**config.mk**
```make
export PLATFORM = asap7
export DESIGN_NAME = uart_bram_loader_flat
export DESIGN_NICKNAME = d
export VERILOG_FILES = /design/src/rtl/uart_bram_loader_if.sv /design/src/rtl/uart_bram_loader.sv /design/src/flat_wrapper.sv
export SDC_FILE = /design/constraint.sdc
export NUM_CORES = 1
export LEC_CHECK = 0
export CAP_MARGIN = 20
export CORE_ASPECT_RATIO = 1.25
export CORE_MARGIN = 1
export CORE_UTILIZATION = 55
export CORNER = WC
export CTS_CLUSTER_DIAMETER = 15
export CTS_CLUSTER_SIZE = 25
export DETAILED_ROUTE_END_ITERATION = 10
export DONT_BUFFER_PORTS = 1
export PLACE_DENSITY = 0.87
export SLEW_MARGIN = 20
export SYNTH_ARGS = -nofsm -noshare
export SYNTH_HDL_FRONTEND = slang
export SYNTH_SLANG_ARGS = --single-unit
```
**constraint.sdc**
```tcl
# times in ps, capacitances in fF
create_clock -name clk -period 601 [get_ports clk]
set_input_delay 60.1 -clock clk [delete_from_list [all_inputs] [get_ports clk]]
set_output_delay 60.1 -clock clk [all_outputs]
set_load 1 [all_outputs]
```
**src/rtl/uart_bram_loader_if.sv**
```systemverilog
// AXI4-Lite read channels plus BRAM write port between the boot loader and its peers.
// Valid/ready: a beat transfers on a rising clk edge where valid and ready are both 1;
// the source holds valid and its payload stable until that edge and never withdraws it.
interface uart_bram_loader_if #(
    parameter int ADDR_W = 15,
    parameter int WORD_W = 32
);
    localparam int BPW = WORD_W / 8;

    logic              axi_arvalid;
    logic              axi_arready;
    logic [31:0]       axi_araddr;
    logic [2:0]        axi_arprot;
    logic              axi_rvalid;
    logic              axi_rready;
    logic [31:0]       axi_rdata;
    logic [1:0]        axi_rresp;

    logic [ADDR_W-1:0] bram_addr;
    logic [WORD_W-1:0] bram_wrdata;
    logic              bram_en;
    logic [BPW-1:0]    bram_we;

    modport master (
        output axi_arvalid, axi_araddr, axi_arprot, axi_rready,
        input  axi_arready, axi_rvalid, axi_rdata, axi_rresp,
        output bram_addr, bram_wrdata, bram_en, bram_we
    );

    modport slave (
        input  axi_arvalid, axi_araddr, axi_arprot, axi_rready,
        output axi_arready, axi_rvalid, axi_rdata, axi_rresp,
        input  bram_addr, bram_wrdata, bram_en, bram_we
    );
endinterface

```
**src/rtl/uart_bram_loader.sv**
```systemverilog
// Boot loader: polls a UART-Lite over AXI4-Lite reads, takes a 4-byte big-endian word
// count header, then packs the payload into BRAM words starting at OFFSET_ADDR.
module uart_bram_loader #(
    parameter int          ADDR_W        = 15,
    parameter int          WORD_W        = 32,
    parameter int          OFFSET_ADDR   = 0,
    parameter int          HIGH_ADDR     = 16383,
    parameter bit          BIG_ENDIAN    = 1'b1,
    parameter logic [31:0] RX_FIFO_ADDR  = 32'h0,
    parameter logic [31:0] STAT_REG_ADDR = 32'h8
) (
    input  logic        clk,
    input  logic        rst,
    input  logic        start,
    output logic        busy,
    output logic        done,
    output logic        error,
    output logic [31:0] word_count,
    output logic [2:0]  dbg_state,
    uart_bram_loader_if.master bus
);
    localparam int          BPW = WORD_W / 8;
    localparam logic [32:0] CAP = 33'(HIGH_ADDR - OFFSET_ADDR + 1);

    typedef enum logic [2:0] {
        IDLE, STAT_AR, STAT_R, DATA_AR, DATA_R, BRAM_WR, DONE, ERR
    } state_t;

    state_t            state, state_nxt;
    logic [7:0]        byte_cnt;
    logic              payload;
    logic [23:0]       hdr;
    logic [31:0]       idx;
    logic [WORD_W-1:0] word_asm;

    logic [7:0]        rx_byte;
    logic [31:0]       hdr_full;
    logic              armed;
    logic              last_hdr_byte;
    logic              last_word_byte;
    logic              rx_ok;
    logic              unused_rdata;

    assign rx_byte        = bus.axi_rdata[7:0];
    assign hdr_full       = {hdr, rx_byte};
    assign armed          = start && (state == IDLE || state == DONE || state == ERR);
    assign last_hdr_byte  = !payload && (byte_cnt == 8'd3);
    assign last_word_byte = payload && (byte_cnt == 8'(BPW - 1));
    assign rx_ok          = bus.axi_rvalid && (bus.axi_rresp == 2'b00);
    assign unused_rdata   = ^bus.axi_rdata[31:8];
    assign dbg_state      = state;

    always_ff @(posedge clk) begin
        if (rst) state <= IDLE;
        else     state <= state_nxt;
    end

    always_comb begin
        state_nxt       = state;
        busy            = 1'b0;
        done            = 1'b0;
        error           = 1'b0;
        bus.axi_arvalid = 1'b0;
        bus.axi_araddr  = '0;
        bus.axi_arprot  = '0;
        bus.axi_rready  = 1'b0;
        bus.bram_en     = 1'b0;
        bus.bram_we     = '0;
        bus.bram_addr   = '0;
        bus.bram_wrdata = '0;
        case (state)
            IDLE: begin
                if (start) state_nxt = STAT_AR;
            end
            STAT_AR: begin
                busy            = 1'b1;
                bus.axi_arvalid = 1'b1;
                bus.axi_araddr  = STAT_REG_ADDR;
                if (bus.axi_arready) state_nxt = STAT_R;
            end
            STAT_R: begin
                busy           = 1'b1;
                bus.axi_rready = 1'b1;
                if (bus.axi_rvalid) begin
                    if (bus.axi_rresp != 2'b00) state_nxt = ERR;
                    else if (bus.axi_rdata[0])  state_nxt = DATA_AR;
                    else                        state_nxt = STAT_AR;
                end
            end
            DATA_AR: begin
                busy            = 1'b1;
                bus.axi_arvalid = 1'b1;
                bus.axi_araddr  = RX_FIFO_ADDR;
                if (bus.axi_arready) state_nxt = DATA_R;
            end
            DATA_R: begin
                busy           = 1'b1;
                bus.axi_rready = 1'b1;
                if (bus.axi_rvalid) begin
                    if (bus.axi_rresp != 2'b00) state_nxt = ERR;
                    else if (last_hdr_byte) begin
                        // An empty image completes at once; an oversize one never touches BRAM.
                        if (hdr_full == 32'd0)          state_nxt = DONE;
                        else if ({1'b0, hdr_full} > CAP) state_nxt = ERR;
                        else                            state_nxt = STAT_AR;
                    end
                    else if (last_word_byte) state_nxt = BRAM_WR;
                    else                     state_nxt = STAT_AR;
                end
            end
            BRAM_WR: begin
                busy            = 1'b1;
                bus.bram_en     = 1'b1;
                bus.bram_we     = '1;
                bus.bram_addr   = ADDR_W'(32'(OFFSET_ADDR) + idx);
                bus.bram_wrdata = word_asm;
                state_nxt       = (idx + 32'd1 == word_count) ? DONE : STAT_AR;
            end
            DONE: begin
                done = 1'b1;
                if (start) state_nxt = STAT_AR;
            end
            ERR: begin
                error = 1'b1;
                if (start) state_nxt = STAT_AR;
            end
            default: state_nxt = IDLE;
        endcase
    end

    always_ff @(posedge clk) begin
        if (rst) begin
            byte_cnt   <= '0;
            payload    <= 1'b0;
            hdr        <= '0;
            idx        <= '0;
            word_asm   <= '0;
            word_count <= '0;
        end
        else if (armed) begin
            byte_cnt <= '0;
            payload  <= 1'b0;
            idx      <= '0;
        end
        else if (state == DATA_R && rx_ok) begin
            if (!payload) begin
                hdr <= hdr_full[23:0];
                if (last_hdr_byte) begin
                    word_count <= hdr_full;
                    payload    <= 1'b1;
                    byte_cnt   <= '0;
                end
                else begin
                    byte_cnt <= byte_cnt + 8'd1;
                end
            end
            else begin
                // Big-endian shifts bytes in at the bottom; little-endian at the top.
                if (BIG_ENDIAN) word_asm <= WORD_W'({word_asm, rx_byte});
                else            word_asm <= WORD_W'({rx_byte, word_asm} >> 8);
                byte_cnt <= last_word_byte ? 8'd0 : byte_cnt + 8'd1;
            end
        end
        else if (state == BRAM_WR) begin
            idx <= idx + 32'd1;
        end
    end
endmodule

```
**src/flat_wrapper.sv**
```systemverilog
// flat-port wrapper written by rule: the top's interface ports become plain ports
module uart_bram_loader_flat 
#(
    parameter int          ADDR_W        = 15,
    parameter int          WORD_W        = 32,
    parameter int          OFFSET_ADDR   = 0,
    parameter int          HIGH_ADDR     = 16383,
    parameter bit          BIG_ENDIAN    = 1'b1,
    parameter logic [31:0] RX_FIFO_ADDR  = 32'h0,
    parameter logic [31:0] STAT_REG_ADDR = 32'h8
)
  (clk, rst, start, busy, done, error, word_count, dbg_state, bus_axi_arvalid, bus_axi_araddr, bus_axi_arprot, bus_axi_rready, bus_axi_arready, bus_axi_rvalid, bus_axi_rdata, bus_axi_rresp, bus_bram_addr, bus_bram_wrdata, bus_bram_en, bus_bram_we);
  uart_bram_loader_if #(.ADDR_W(ADDR_W), .WORD_W(WORD_W)) bus_i ();
  input  logic clk;
  input  logic rst;
  input  logic start;
  output logic busy;
  output logic done;
  output logic error;
  output logic [31:0] word_count;
  output logic [2:0] dbg_state;
  output wire logic [$bits(bus_i.axi_arvalid)-1:0] bus_axi_arvalid;
  output wire logic [$bits(bus_i.axi_araddr)-1:0] bus_axi_araddr;
  output wire logic [$bits(bus_i.axi_arprot)-1:0] bus_axi_arprot;
  output wire logic [$bits(bus_i.axi_rready)-1:0] bus_axi_rready;
  input wire logic [$bits(bus_i.axi_arready)-1:0] bus_axi_arready;
  input wire logic [$bits(bus_i.axi_rvalid)-1:0] bus_axi_rvalid;
  input wire logic [$bits(bus_i.axi_rdata)-1:0] bus_axi_rdata;
  input wire logic [$bits(bus_i.axi_rresp)-1:0] bus_axi_rresp;
  output wire logic [$bits(bus_i.bram_addr)-1:0] bus_bram_addr;
  output wire logic [$bits(bus_i.bram_wrdata)-1:0] bus_bram_wrdata;
  output wire logic [$bits(bus_i.bram_en)-1:0] bus_bram_en;
  output wire logic [$bits(bus_i.bram_we)-1:0] bus_bram_we;
  assign bus_axi_arvalid = bus_i.axi_arvalid;
  assign bus_axi_araddr = bus_i.axi_araddr;
  assign bus_axi_arprot = bus_i.axi_arprot;
  assign bus_axi_rready = bus_i.axi_rready;
  assign bus_i.axi_arready = bus_axi_arready;
  assign bus_i.axi_rvalid = bus_axi_rvalid;
  assign bus_i.axi_rdata = bus_axi_rdata;
  assign bus_i.axi_rresp = bus_axi_rresp;
  assign bus_bram_addr = bus_i.bram_addr;
  assign bus_bram_wrdata = bus_i.bram_wrdata;
  assign bus_bram_en = bus_i.bram_en;
  assign bus_bram_we = bus_i.bram_we;
  uart_bram_loader #(.ADDR_W(ADDR_W), .WORD_W(WORD_W), .OFFSET_ADDR(OFFSET_ADDR), .HIGH_ADDR(HIGH_ADDR), .BIG_ENDIAN(BIG_ENDIAN), .RX_FIFO_ADDR(RX_FIFO_ADDR), .STAT_REG_ADDR(STAT_REG_ADDR)) u_core (.clk(clk), .rst(rst), .start(start), .busy(busy), .done(done), .error(error), .word_count(word_count), .dbg_state(dbg_state), .bus(bus_i));
endmodule
```
## Word-level counts from Yosys, hierarchy flattened

Index checks and enable logic that the tools add are counted.

| word-level totals | value |
|---|---|
| register bits after elaboration | 132 |
| bits of input ports | 39 |
| word-level logic and storage cells | 78 |

| operators by class | value |
|---|---|
| add/sub/neg operators | 2 |
| $lt $le $gt $ge | 1 |
| equality and inequality tests | 14 |
| mux-type cells | 29 |
| bitwise logic cells | 3 |
| reduce and logical (&&, ||, !) cells | 22 |

Operators by type and width:

| operator | number |
|---|---|
| 3-bit two-way mux | 12 |
| 32-bit by 1-bit adder with 32-bit output (second input constant) | 1 |
| 32-bit equality test | 1 |
| 32-bit by 15-bit greater-than comparator with 1-bit output (second input constant) | 1 |
| 32-bit zero test | 1 |
| 32-bit two-way mux | 1 |
| 8-bit two-way mux | 3 |
| 3-bit case mux with 6 select lines | 1 |
| 15-bit two-way mux | 1 |
| 3-bit equality test (second input constant) | 4 |
| 8-bit by 1-bit adder with 8-bit output (second input constant) | 1 |
| 8-bit by 2-bit equality test with 1-bit output (second input constant) | 1 |
| 1-bit two-way mux | 8 |
| 4-bit two-way mux | 2 |
| 2-bit != test (second input constant) | 4 |
| 3-bit by 2-bit equality test with 1-bit output (second input constant) | 2 |
| 3-bit AND reduction | 2 |
| 2-bit OR reduction | 3 |
| 1-bit logical AND | 5 |
| 5-bit AND reduction | 1 |
| 5-bit OR reduction | 1 |
| 4-bit AND reduction | 1 |
| 3-bit by 1-bit equality test with 1-bit output (second input constant) | 1 |
| 3-bit zero test | 1 |
| other kinds (9) | 12 |

## Depth between registers and ports, before layout

Gate-level depths: netlist of the first run.

| logic depth | value |
|---|---|
| depth after elaboration | 7 |
| mapped depth | 10 |

## Worst setup path after synthesis of the first run

No wires, ideal clock.

| timing path | value |
|---|---|
| path kind | reg2reg |
| from | register u_core.idx[10] |
| to | register u_core.state[1] (netlist: u_core.dbg_state[1]) |
| data arrival time | 576.8 ps |
| data required time | 572.8 ps |
| setup slack | -4.1 ps |
| stages on the path, launching flop included | 10 |
| period minus slack after synthesis | 605.1 ps |
| path through | DFFHQNx1 OR4x2 OR4x2 OR2x2 BUFx6f XNOR2x2 AND4x1 AND5x1 AND4x1 OA21x2 |

| between the ends | value |
|---|---|
| word-level cells in the longest chain between the ends | 4 |

RTL lines:

| item | RTL line | text |
|---|---|---|
| start: declaration | uart_bram_loader.sv:33 | `logic [31:0] idx;` |
| start signal: assignment | uart_bram_loader.sv:165 | `idx <= idx + 32'd1;` |
| 32-bit by 1-bit adder with 32-bit output | uart_bram_loader.sv:117 | `state_nxt = (idx + 32'd1 == word_count) ? DONE : STAT_AR;` |
| 32-bit equality test | uart_bram_loader.sv:117 |  |
| 3-bit two-way mux | uart_bram_loader.sv:117 |  |
| 3-bit case mux with 6 select lines | uart_bram_loader.sv:71 | `case (state)` |
| end signal: assignment | uart_bram_loader.sv:55 | `else state <= state_nxt;` |
| end: declaration | uart_bram_loader.sv:29 | `state_t state, state_nxt;` |

Every way passes these cells.
A chain may end at the register's enable or synchronous reset.

## Final worst setup path of the first run

| timing path | value |
|---|---|
| from | register u_core.idx[3] |
| to | register u_core.state[1] (netlist: u_core.dbg_state[1]) |

The elaborated chain is that of the path after synthesis.

==> results.ini, run 1 <==
[status]
status=complete, no violations

[route]
viasPerCell=7.344
routed-wl-m4_microns=244
first_pass_iters=4
dr_wl_m3_microns=1209
m2_length_microns=702
drc=0
vias=7388
drtIter0Drc=245
ant_nets=0
totalWireLength_microns=2248
avgRoutedWirePerCell_microns=2.235

[setup_path]
cpPeakStageDelay_ps=91
crit_top_cell=XNOR2x2
path_class=reg2reg
slowest_stage=OR4x2
critical_path_arrival_ps=693
crit_buf_inv=1
crit_chain=OR4x1 -> OR4x2 -> BUFx3 -> NOR2x2 -> XNOR2x2 -> XNOR2x2 -> AND4x1 -> AND4x2 -> OA21x2
startpoint_type=flip-flop
worstPathRequired_ps=704
cp-end-kind=flip-flop
crit_family=simple AND/OR/NAND/NOR gates
critPathMaxFanout=7

[synth]
yosysTopAreaCell=DFFHQNx1
ys_ff_latch=132
synth_area_per_cell_sq_um=0.1198
synthArstFlopShare_pct=0
syn_inst=939
synth_area_leaders=DFFHQNx1 34%, BUFx2 12%, OA211x2 11%
syn_area_sq_um=112.5
yosysMostFrequentCell=BUFx2
yosys_warnings=1
ys.flop_type=DFFHQNx1
synth.top_cell.area_share_pct=34.21
synth.distinct_cells=36
seq_area_frac_synth_pct=34.21
synth_common_cells=183 x BUFx2, 132 x DFFHQNx1, 103 x NAND2x1

[sta]
hold_viol_final=0
slew_headroom_pct=36.26
min_period_ps=590.7
tightest_slew_ps=204.0
drv_slew=0
rsz0062_at_grt=false
finalSetupViolCount=0
finalCritPeriodShare_pct=98.28
fin_worst_skew_ps=8.342
fmax_mhz=1693
setup_tns_ps=0

[placed_design]
io_buffers=0
hpwl_microns=1628
gp_congestion=0.5640

[clocking]
clkTransAtPathRegs_ps=24
cts_inserted_buffers=17
clockBufferDepth=2
insertion_delay_ps=125
cts_tree=built
ctsHtreeMaxLevel=4
cts.sinks=132
clockRootBuffer=BUFx4

[final_layout]
seq_area_sq_um=38.49
area_growth_pct=3.330
multi_input_area_sq_um=56.19
fin_util_pct=58.26
nets=916
antenna-diode-count=0
drive_gt1_share_pct=40.11
fillCellCount=930

[floorplanning]
coreArea_sq_um=199.6
die-area_sq_um=266.1
die-width_microns=14.79
die_h_microns=17.99
io_pins=166
rows=58
start_util_pct=56.38

[grt]
grt_max_degree=47
grt_pass1_vias=6720
grt_use_total_pct=10.23
grt_first_pass_wirelength_microns=3420
grt_overflow_total=0

[power_and_ir_drop]
vdd_ir_drop_max_uv=1663
p_per_area_nw_per_um2=4689
total_leakage_power_uw=1.597

[job]
drv_cap=0

[worst_hold_path]
hp-class=in2reg

[cell families after synthesis]
logic type / share of synthesized area [%]
xor gates and xnor gates: 8.150
other: 0.03887
and+or+nand+nor: 26.72
buffers and inverters: 15.86
DFF: 34.21
AOI/OAI and AO/OA: 15.03
[cells in the final DEF, fill, tap and decap left out, types with 2 or more instances in the layout]
master        instances
INVx2                 3
INVx1                81
BUFx10               16
XOR2x2               15
NAND3x1               2
AO21x1               12
INVx5                 2
XNOR2x2              40
OR4x2                 5
BUFx24                2
TIELOx1              34
XNOR2x1               2
CKINVDCx5p33          4
INVx6                 3
OA211x2             102
NAND2x1             103
BUFx2                64
NOR2x2                2
OR2x2                31
OR4x1                11
DFFHQNx1            132
BUFx3                 8
AND2x2               35
NOR3x1                2
OA21x2               10
NOR2x1               40
OR3x1                38
OR5x1                 3
OR2x4                 2
AOI21x1               4
AND3x1               30
CKINVDCx8             2
BUFx5                 3
AND4x1               13
AND5x1                7
OAI21x1              16
[registers in the layout, indices dropped and copies added (netlist names)]
signal,cells
u_core.byte_cnt,8
u_core.word_count,32
u_core.payload,1
u_core.word_asm,32
u_core.idx,32
u_core.hdr,24
u_core.dbg_state,3
[timing repair]
action / 4_1_cts / 5_1_grt
gates resized for setup: 4 / 7
setup buffers: 0 / 0
hold endpoints to repair: 26 / 0
setup endpoints to repair: 48 / 49
pin swaps: 1 / 1
hold buffers: 29 / 0
[layout make-up]
cell class | count | area share, %
Clock inverter | 13 | 2.495
Tie cell | 34 | 1.279
Multi-Input combinational cell | 532 | 48.33
Tap cell | 116 | 2.909
Inverter | 84 | 3.198
Sequential cell | 132 | 33.10
Clock buffer | 19 | 3.649
Timing Repair Buffer | 76 | 5.041
[per-layer routing]
| metal | vias up | track usage [%] | share of wire (%) |
|---|---|---|---|
| M2 | 3939 | 20.07 | 31 |
| M5 | 0 | 2.859 | 4.1 |
| M4 | 129 | 3.640 | 11 |
| M3 | 509 | 22.87 | 54 |
| M6 | 0 | 0 | 0 |
| M1 | 2811 | - | - |
| M7 | - | 0 | 0 |
[path summary, 6_finish.rpt]
path | depth (start not counted) | to | startpoint | slack [ps]
setup / recovery | 9 | u_core.dbg_state[1] | u_core.idx[3] | 10
hold reg to reg | 2 | u_core.byte_cnt[6] | u_core.byte_cnt[6] | 104
hold / removal | 4 | u_core.dbg_state[1] | bus_axi_rresp[1] | 12
setup reg to reg | 9 | u_core.dbg_state[1] | u_core.idx[3] | 10
[metrics by stage]
step | worst slack [ps] | area (sq um) | hold slack, ps | cells | power, uW
after floorplan | 1.487 | 114.0 | 83.21 | 972 | 314.7
after global placement | 6.274 | 106.9 | 83.74 | 945 | 315.8
after detailed placement | 2.994 | 106.9 | 84.40 | 945 | 316.4
after CTS | 0.07205 | 116.2 | 9.520 | 1006 | 543.8
after global routing | 3.643 | 116.3 | 9.352 | 1006 | 557.0
final | 10.35 | 116.3 | 11.98 | 1006 | 545.2
[report_power, final]
part	internal, uW	switching, uW	leakage, uW	total (uW)
clock network	131	99.8	0.116	231
registers	215	4.68	0.332	220
logic	38.6	55.1	1.15	94.9
[worst min-delay path, delay by kind of cell]
kind	cells	cell delay (ps)
simple gates	2	28
compound gates	2	69
No activity file was read; power rests on OpenSTA's default activity.
==> run 2, diff against run 1 <==
--- a/config.mk
+++ b/config.mk
@@ -6,15 +6,17 @@
 export NUM_CORES = 1
 export LEC_CHECK = 0
 export CAP_MARGIN = 20
+export CELL_PAD_IN_SITES_DETAIL_PLACEMENT = 0
+export CELL_PAD_IN_SITES_GLOBAL_PLACEMENT = 1
 export CORE_ASPECT_RATIO = 1.25
 export CORE_MARGIN = 1
-export CORE_UTILIZATION = 55
+export CORE_UTILIZATION = 53
 export CORNER = WC
 export CTS_CLUSTER_DIAMETER = 15
 export CTS_CLUSTER_SIZE = 25
 export DETAILED_ROUTE_END_ITERATION = 10
 export DONT_BUFFER_PORTS = 1
-export PLACE_DENSITY = 0.87
+export PLACE_DENSITY = 0.95
 export SLEW_MARGIN = 20
 export SYNTH_ARGS = -nofsm -noshare
 export SYNTH_HDL_FRONTEND = slang
==> constraint.sdc (replaced) <==
# times in ps, capacitances in fF
create_clock -name clk -period 680 [get_ports clk]
set_input_delay 68 -clock clk [delete_from_list [all_inputs] [get_ports clk]]
set_output_delay 68 -clock clk [all_outputs]
set_load 1 [all_outputs]
==> run 2 against run 1 <==
Net effect:
- die area up 3.3%
- routed wire length down 5.8%
- critical path depth unchanged
- clock skew up 2.0 ps
- sequential share of layout area up 0.42 points
- largest cell class unchanged
==> results.ini, run 2 (synthesis gave the netlist of run 1 again) <==
[setup_path]
startpoint_type=flip-flop
cp-end-kind=flip-flop
critical_path_arrival_ps=761  ; +68 ps
regToRegStartpoint=u_core.idx[7]
critPathMaxFanout=8  ; +1
reg2reg_slack_ps=38  ; +28 ps
worstPathRequired_ps=799  ; +95 ps
r2r_cells=9  ; unchanged
path_class=reg2reg
critPathLaunch=u_core.idx[7]

[sta]
fin_worst_skew_ps=10.36  ; +2.017 ps
slew_headroom_pct=32.42  ; -3.8 points
hold_viol_final=0  ; unchanged
drv_slew=0  ; unchanged
tightest_slew_ps=216.3  ; +12.28 ps
finalCritPeriodShare_pct=94.42  ; -3.9 points
setup_tns_ps=0  ; unchanged
min_period_ps=642.1  ; +51.40 ps
fmax_mhz=1558  ; -8.0%
rsz0062_at_grt=false
finalSetupViolCount=0  ; unchanged

[floorplanning]
start_util_pct=53.60  ; -2.8 points
die-width_microns=15.03  ; +1.6%
coreArea_sq_um=210.0  ; +5.2%
die-area_sq_um=274.9  ; +3.3%
rows=60  ; +3.4%
die_h_microns=18.29  ; +1.7%
io_pins=166  ; unchanged

[job]
drv_cap=0  ; unchanged

[power_and_ir_drop]
p_seq_share_pct=40.0  ; -0.3 points
internal_power_uw=347.4  ; -9.5%
p_per_area_nw_per_um2=4224  ; -9.9%
clkPwrFrac_pct=42.6  ; +0.3 points
sw_frac_of_total_pct=28.05  ; -1.2 points
switching_power_uw=136.1  ; -15%
combPwrFrac_pct=17.4  ; about the same
vdd_ir_drop_max_uv=1632  ; -1.9%
total_leakage_power_uw=1.575  ; -1.3%

[status]
status=complete, no violations

[route]
avgRoutedWirePerCell_microns=2.126  ; -4.9%
drtIter0Drc=196  ; -20%
totalWireLength_microns=2117  ; -5.8%
first_pass_iters=4  ; unchanged
ant_nets=0  ; unchanged
vias=7091  ; -4.0%
drc=0  ; unchanged
viasPerCell=7.119  ; -3.1%

[placed_design]
io_buffers=0  ; unchanged
placed_area_sq_um=106.1  ; -0.75%
gp_congestion=0.5403  ; -4.2%
hpwl_microns=1562  ; -4.0%

[grt]
grt_pass1_vias=6569  ; -2.2%
grt_max_degree=59  ; +26%
grt_first_pass_wirelength_microns=3256  ; -4.8%
grt_overflow_total=0  ; unchanged
grt_use_total_pct=9.261  ; -0.97 points

[clocking]
clockRootBuffer=BUFx4
cts.sinks=132  ; unchanged
ctsHtreeMaxLevel=4  ; unchanged
clkTransAtPathRegs_ps=23  ; about the same
insertion_delay_ps=126  ; about the same
post_cts_resized=0  ; -4
cts_inserted_buffers=17  ; unchanged
cts.hold.buffers_added=19  ; -34%
post-cts-setup-buffer-count=0  ; unchanged
cts_tree=built
clockBufferDepth=2  ; unchanged

[final_layout]
fillCellCount=1031  ; +11%
stdcell_area_sq_um=114.8  ; -1.2%
antenna-diode-count=0  ; unchanged
nets=902  ; -1.5%
drive_gt1_share_pct=38.70  ; -1.4 points
final_cell_mix=132 x DFFHQNx1, 103 x NAND2x1, 102 x OA211x2
final_common_cell=DFFHQNx1
reg.largest.list=u_core.idx: 32 flops, u_core.word_asm: 32 flops, u_core.word_count: 32 flops
area_growth_pct=2.047

[worst_hold_path]
hp-start=bus_axi_rresp[1]
whs_path_depth=4  ; unchanged
hp-class=in2reg

-- run 2: cell types whose count changed in the layout (fill, tap and decap cells not counted), sizes merged --
cell	before	now
BUF	95	83
CKINVDC	7	3
INV	90	92
-- run 2: routing by layer --
| layer | global-route usage [%] | routed length [microns] | up-vias |
|---|---|---|---|
| M1 | - | - | 2784 |
| M2 | 18.19 | 707 | 3786 |
| M3 | 19.68 | 1095 | 410 |
| M4 | 4.275 | 226 | 111 |
| M5 | 2.994 | 87 | 0 |
| M6 | 0 | 0 | 0 |
| M7 | 0 | 0 | - |
-- run 2: path summary, 6_finish.rpt --
kind / to
max: u_core.dbg_state[0]
min: u_core.dbg_state[1]
max reg2reg: u_core.dbg_state[0]
min reg2reg: u_core.byte_cnt[6]
-- run 2: worst max-delay path, cell delays in order, from the launching register on --
cell and delay (ps):
DFFHQNx1 106, OR4x2 89, OR4x2 91, OR2x2 62, XNOR2x2 49, AND4x1 47, AND5x1 66, AND5x1 72
NOR2x2 22, BUFx2 30
-- run 2: power groups by stage --
stage	Sequential (uW)	Clock, uW	Combinational [uW]
after floorplan	200	0	78.2
after global placement	200	0	79.1
after detailed placement	200	0	79.8
after CTS	194	208	83.0
after global routing	194	215	88.1
final	194	207	84.2
-- run 2: final cells by class --
| cell class | instances | area, sq um | share of cell area, % |
|---|---|---|---|
| clock buffer | 21 | 4.651 | 4.050 |
| clock inverter | 11 | 1.866 | 1.625 |
| inverter | 84 | 3.703 | 3.225 |
| multi-input combinational | 532 | 56.15 | 48.90 |
| sequential | 132 | 38.49 | 33.52 |
| tap | 120 | 3.499 | 3.047 |
| tie | 34 | 1.487 | 1.295 |
| timing repair buffer | 62 | 4.986 | 4.342 |
-- run 2: metrics by stage --
| stage | total power (uW) | setup WS [ps] | instances | hold slack [ps] | utilization, % |
|---|---|---|---|---|---|
| 2_1_floorplan | 278.4 | 74.95 | 972 | 91.11 | - |
| 3_3_place_gp | 279.5 | 55.61 | 936 | 92.45 | 50.52 |
| 3_5_place_dp | 280.2 | 53.31 | 936 | 93.08 | 50.52 |
| 4_1_cts | 484.9 | 39.20 | 987 | 0.09867 | 54.28 |
| 5_1_grt | 496.9 | 16.35 | 996 | 14.48 | 54.69 |
| 6_report | 485.1 | 37.95 | 996 | 19.02 | 54.69 |
==> run 3, diff against run 2 <==
--- a/config.mk
+++ b/config.mk
@@ -5,18 +5,17 @@
 export SDC_FILE = /design/constraint.sdc
 export NUM_CORES = 1
 export LEC_CHECK = 0
-export CAP_MARGIN = 20
 export CELL_PAD_IN_SITES_DETAIL_PLACEMENT = 0
 export CELL_PAD_IN_SITES_GLOBAL_PLACEMENT = 1
 export CORE_ASPECT_RATIO = 1.25
 export CORE_MARGIN = 1
-export CORE_UTILIZATION = 53
+export CORE_UTILIZATION = 44
 export CORNER = WC
 export CTS_CLUSTER_DIAMETER = 15
 export CTS_CLUSTER_SIZE = 25
 export DETAILED_ROUTE_END_ITERATION = 10
 export DONT_BUFFER_PORTS = 1
-export PLACE_DENSITY = 0.95
+export PLACE_DENSITY = 0.89
 export SLEW_MARGIN = 20
 export SYNTH_ARGS = -nofsm -noshare
 export SYNTH_HDL_FRONTEND = slang
==> constraint.sdc (replaced) <==
# times in ps, capacitances in fF
create_clock -name clk -period 540 [get_ports clk]
set_input_delay 54 -clock clk [delete_from_list [all_inputs] [get_ports clk]]
set_output_delay 54 -clock clk [all_outputs]
set_load 1 [all_outputs]
==> run 3 against run 2 <==
Net effect:
- the flow now finishes with violations (setup timing)
- sequential share of layout area is 1.3 points lower
- sequential power is 26% higher
- fmax grew 11%
- clock skew shrank 2.4 ps
- sequential cell count did not move
- utilization is 6.9 points lower
- cell count up 5.7%
- highest routed layer unchanged
- design area is 4.1% higher
- via count is 4.6% higher
- hold slack worse by 11 ps
==> results.ini, run 3 (synthesis gave the netlist of run 1 again) <==
[final_layout]
nets=950  ; +5.3%
fin_util_pct=47.77  ; -6.9 points
stdcell_area_sq_um=119.5  ; +4.1%
final_cell_mix=132 x DFFHQNx1, 102 x NAND2x1, 102 x OA211x2
antenna-diode-count=0  ; unchanged
area_growth_pct=6.206
final_cells=1053  ; +5.7%
reg.largest.list=u_core.idx: 32 flops, u_core.word_asm: 32 flops, u_core.word_count: 32 flops
final_common_cell=DFFHQNx1
drive_gt1_share_pct=42.15  ; +3.4 points

[route]
totalWireLength_microns=2253  ; +6.4%
vias=7420  ; +4.6%
first_pass_iters=4  ; unchanged
drtIter0Drc=195  ; -0.51%
ant_nets=0  ; unchanged
avgRoutedWirePerCell_microns=2.140  ; +0.66%
drc=0  ; unchanged
viasPerCell=7.047  ; -1.0%

[clocking]
clockBufferDepth=2  ; unchanged
cts_inserted_buffers=17  ; unchanged
cts_tree=built
insertion_delay_ps=126  ; about the same
cts.sinks=132  ; unchanged
clockRootBuffer=BUFx4
ctsHtreeMaxLevel=4  ; unchanged
clkTransAtPathRegs_ps=23  ; about the same

[setup_path]
critPathMaxFanout=5  ; -3
critical_path_arrival_ps=680  ; -81 ps
path_class=reg2reg
reg2reg_slack_ps=-37  ; -75 ps
crit_chain=OR4x2 -> OR4x2 -> OR2x2 -> XNOR2x2 -> AND4x1 -> AND5x1 -> AND4x1 -> OA21x2
regToRegStartpoint=u_core.idx[8]
startpoint_type=flip-flop
cp-end-kind=flip-flop
r2r_cells=8  ; -1
slowest_stage=DFFHQNx1
r2r_end=u_core.dbg_state[2]
cpPeakStageDelay_ps=88  ; -18 ps
worstPathRequired_ps=643  ; -156 ps

[grt]
grt_use_total_pct=8.434  ; -0.83 points
grt_overflow_total=0  ; unchanged
grt_first_pass_wirelength_microns=3440  ; +5.7%
grt_max_degree=62  ; +5.1%
grt_pass1_vias=6794  ; +3.4%

[floorplanning]
rows=65  ; +8.3%
die-width_microns=16.30  ; +8.5%
io_pins=166  ; unchanged
die_h_microns=19.88  ; +8.7%
start_util_pct=44.98  ; -8.6 points
coreArea_sq_um=250.2  ; +19%
die-area_sq_um=324.1  ; +18%

[placed_design]
placed_cells_incl_taps=989  ; +5.7%
hpwl_microns=1679  ; +7.5%
placed_area_sq_um=109.7  ; +3.4%
gp_congestion=0.5570  ; +3.1%
io_buffers=0  ; unchanged

[sta]
slew_headroom_pct=35.01  ; +2.6 points
timing.hold.ws_ps=7.852  ; -11.17 ps
drv_slew=0  ; unchanged
min_period_ps=577.4  ; -64.68 ps
hold_viol_final=0  ; unchanged
rsz0062_at_grt=true
fin_ws_ps=-37.38  ; -75.32 ps
tightest_slew_ps=208.0  ; -8.280 ps
finalSetupViolCount=3  ; +3
fin_worst_skew_ps=7.939  ; -2.420 ps
finalCritPeriodShare_pct=106.9  ; +13 points
fmax_mhz=1732  ; +11%

[power_and_ir_drop]
fin_total_pwr_uw=649.4  ; +34%
vdd_ir_drop_max_uv=1819  ; +11%
p_per_area_nw_per_um2=5434  ; +29%
total_leakage_power_uw=1.707  ; +8.3%

[worst_hold_path]
whs_path_depth=4  ; unchanged
hold_path_end=u_core.dbg_state[2]
hp-class=in2reg
hp-start=bus_axi_rresp[1]

[status]
violations=setup timing
status=finished with violations

[job]
drv_cap=0  ; unchanged

-- run 3: changes by cell type in the layout (fill, tap and decap cells not counted), moves of 2 or more --
cell / change
BUFx4f: +3
BUFx12f: +2
INVx6: -3
BUFx5: -2
INVx5: -2
CKINVDCx6p67: -2
BUFx6f: +2
INVx3: +2
BUFx3: +10
BUFx2: +35
BUFx24: +3
-- run 3: final cells by class --
cell class / count / area (sq um)
clock buffer: 26 / 6.197
clock inverter: 5 / 0.4374
fill: 1227 / 130.7
inverter: 84 / 3.703
multi-input combinational: 532 / 56.29
sequential: 132 / 38.49
tap: 130 / 3.791
tie: 34 / 1.487
timing repair buffer: 110 / 9.113
-- run 3: per-stage QoR --
step / TNS (ps) / setup WS (ps)
3_5_place_dp: -103.9 / -42.65
4_1_cts: -80.71 / -33.40
5_1_grt: -122.8 / -46.61
2_1_floorplan: -188.7 / -57.05
3_3_place_gp: -95.40 / -38.72
6_report: -93.37 / -37.38
-- run 3: layer usage --
metal	routed length [microns]	GRT usage, %	vias up	share of wire, %
M1	-	-	2878	-
M2	784	16.72	4015	35
M3	1164	17.96	407	52
M4	205	3.364	120	9.1
M5	98	2.897	0	4.3
M6	0	0	0	0
M7	0	0	-	0
-- run 3: how the worst max path moves through the flow --
stage             startpoint                  end  slack [ps]  depth (start not counted)
2_1_floorplan  u_core.idx[8]  u_core.dbg_state[2]         -57                         10
3_3_place_gp   u_core.idx[3]  u_core.dbg_state[1]         -39                          9
3_5_place_dp   u_core.idx[2]  u_core.dbg_state[1]         -43                          9
4_1_cts        u_core.idx[3]  u_core.dbg_state[1]         -33                          9
5_1_grt        u_core.idx[8]  u_core.dbg_state[2]         -47                          8
6_report       u_core.idx[8]  u_core.dbg_state[2]         -37                          8
-- run 3: repair_timing --
action,CTS,global route
setup endpoints to repair,50,58
hold buffers,27,0
resized for setup,10,11
pin swaps,8,3
endpoints found under the hold margin,25,0
cloned,0,0
setup buffers,4,2
-- run 3: critical path: cells and delay by family (launching register included) --
kind	cells	cell delay (ps)
compound gates	1	38
xor+xnor	1	48
flops	1	88
simple gates	6	380
-- run 3: power by group --
part,internal (uW),switching [uW]
registers,239,5.21
logic,51.1,62.2
clock network,196,94.4
total,486,162
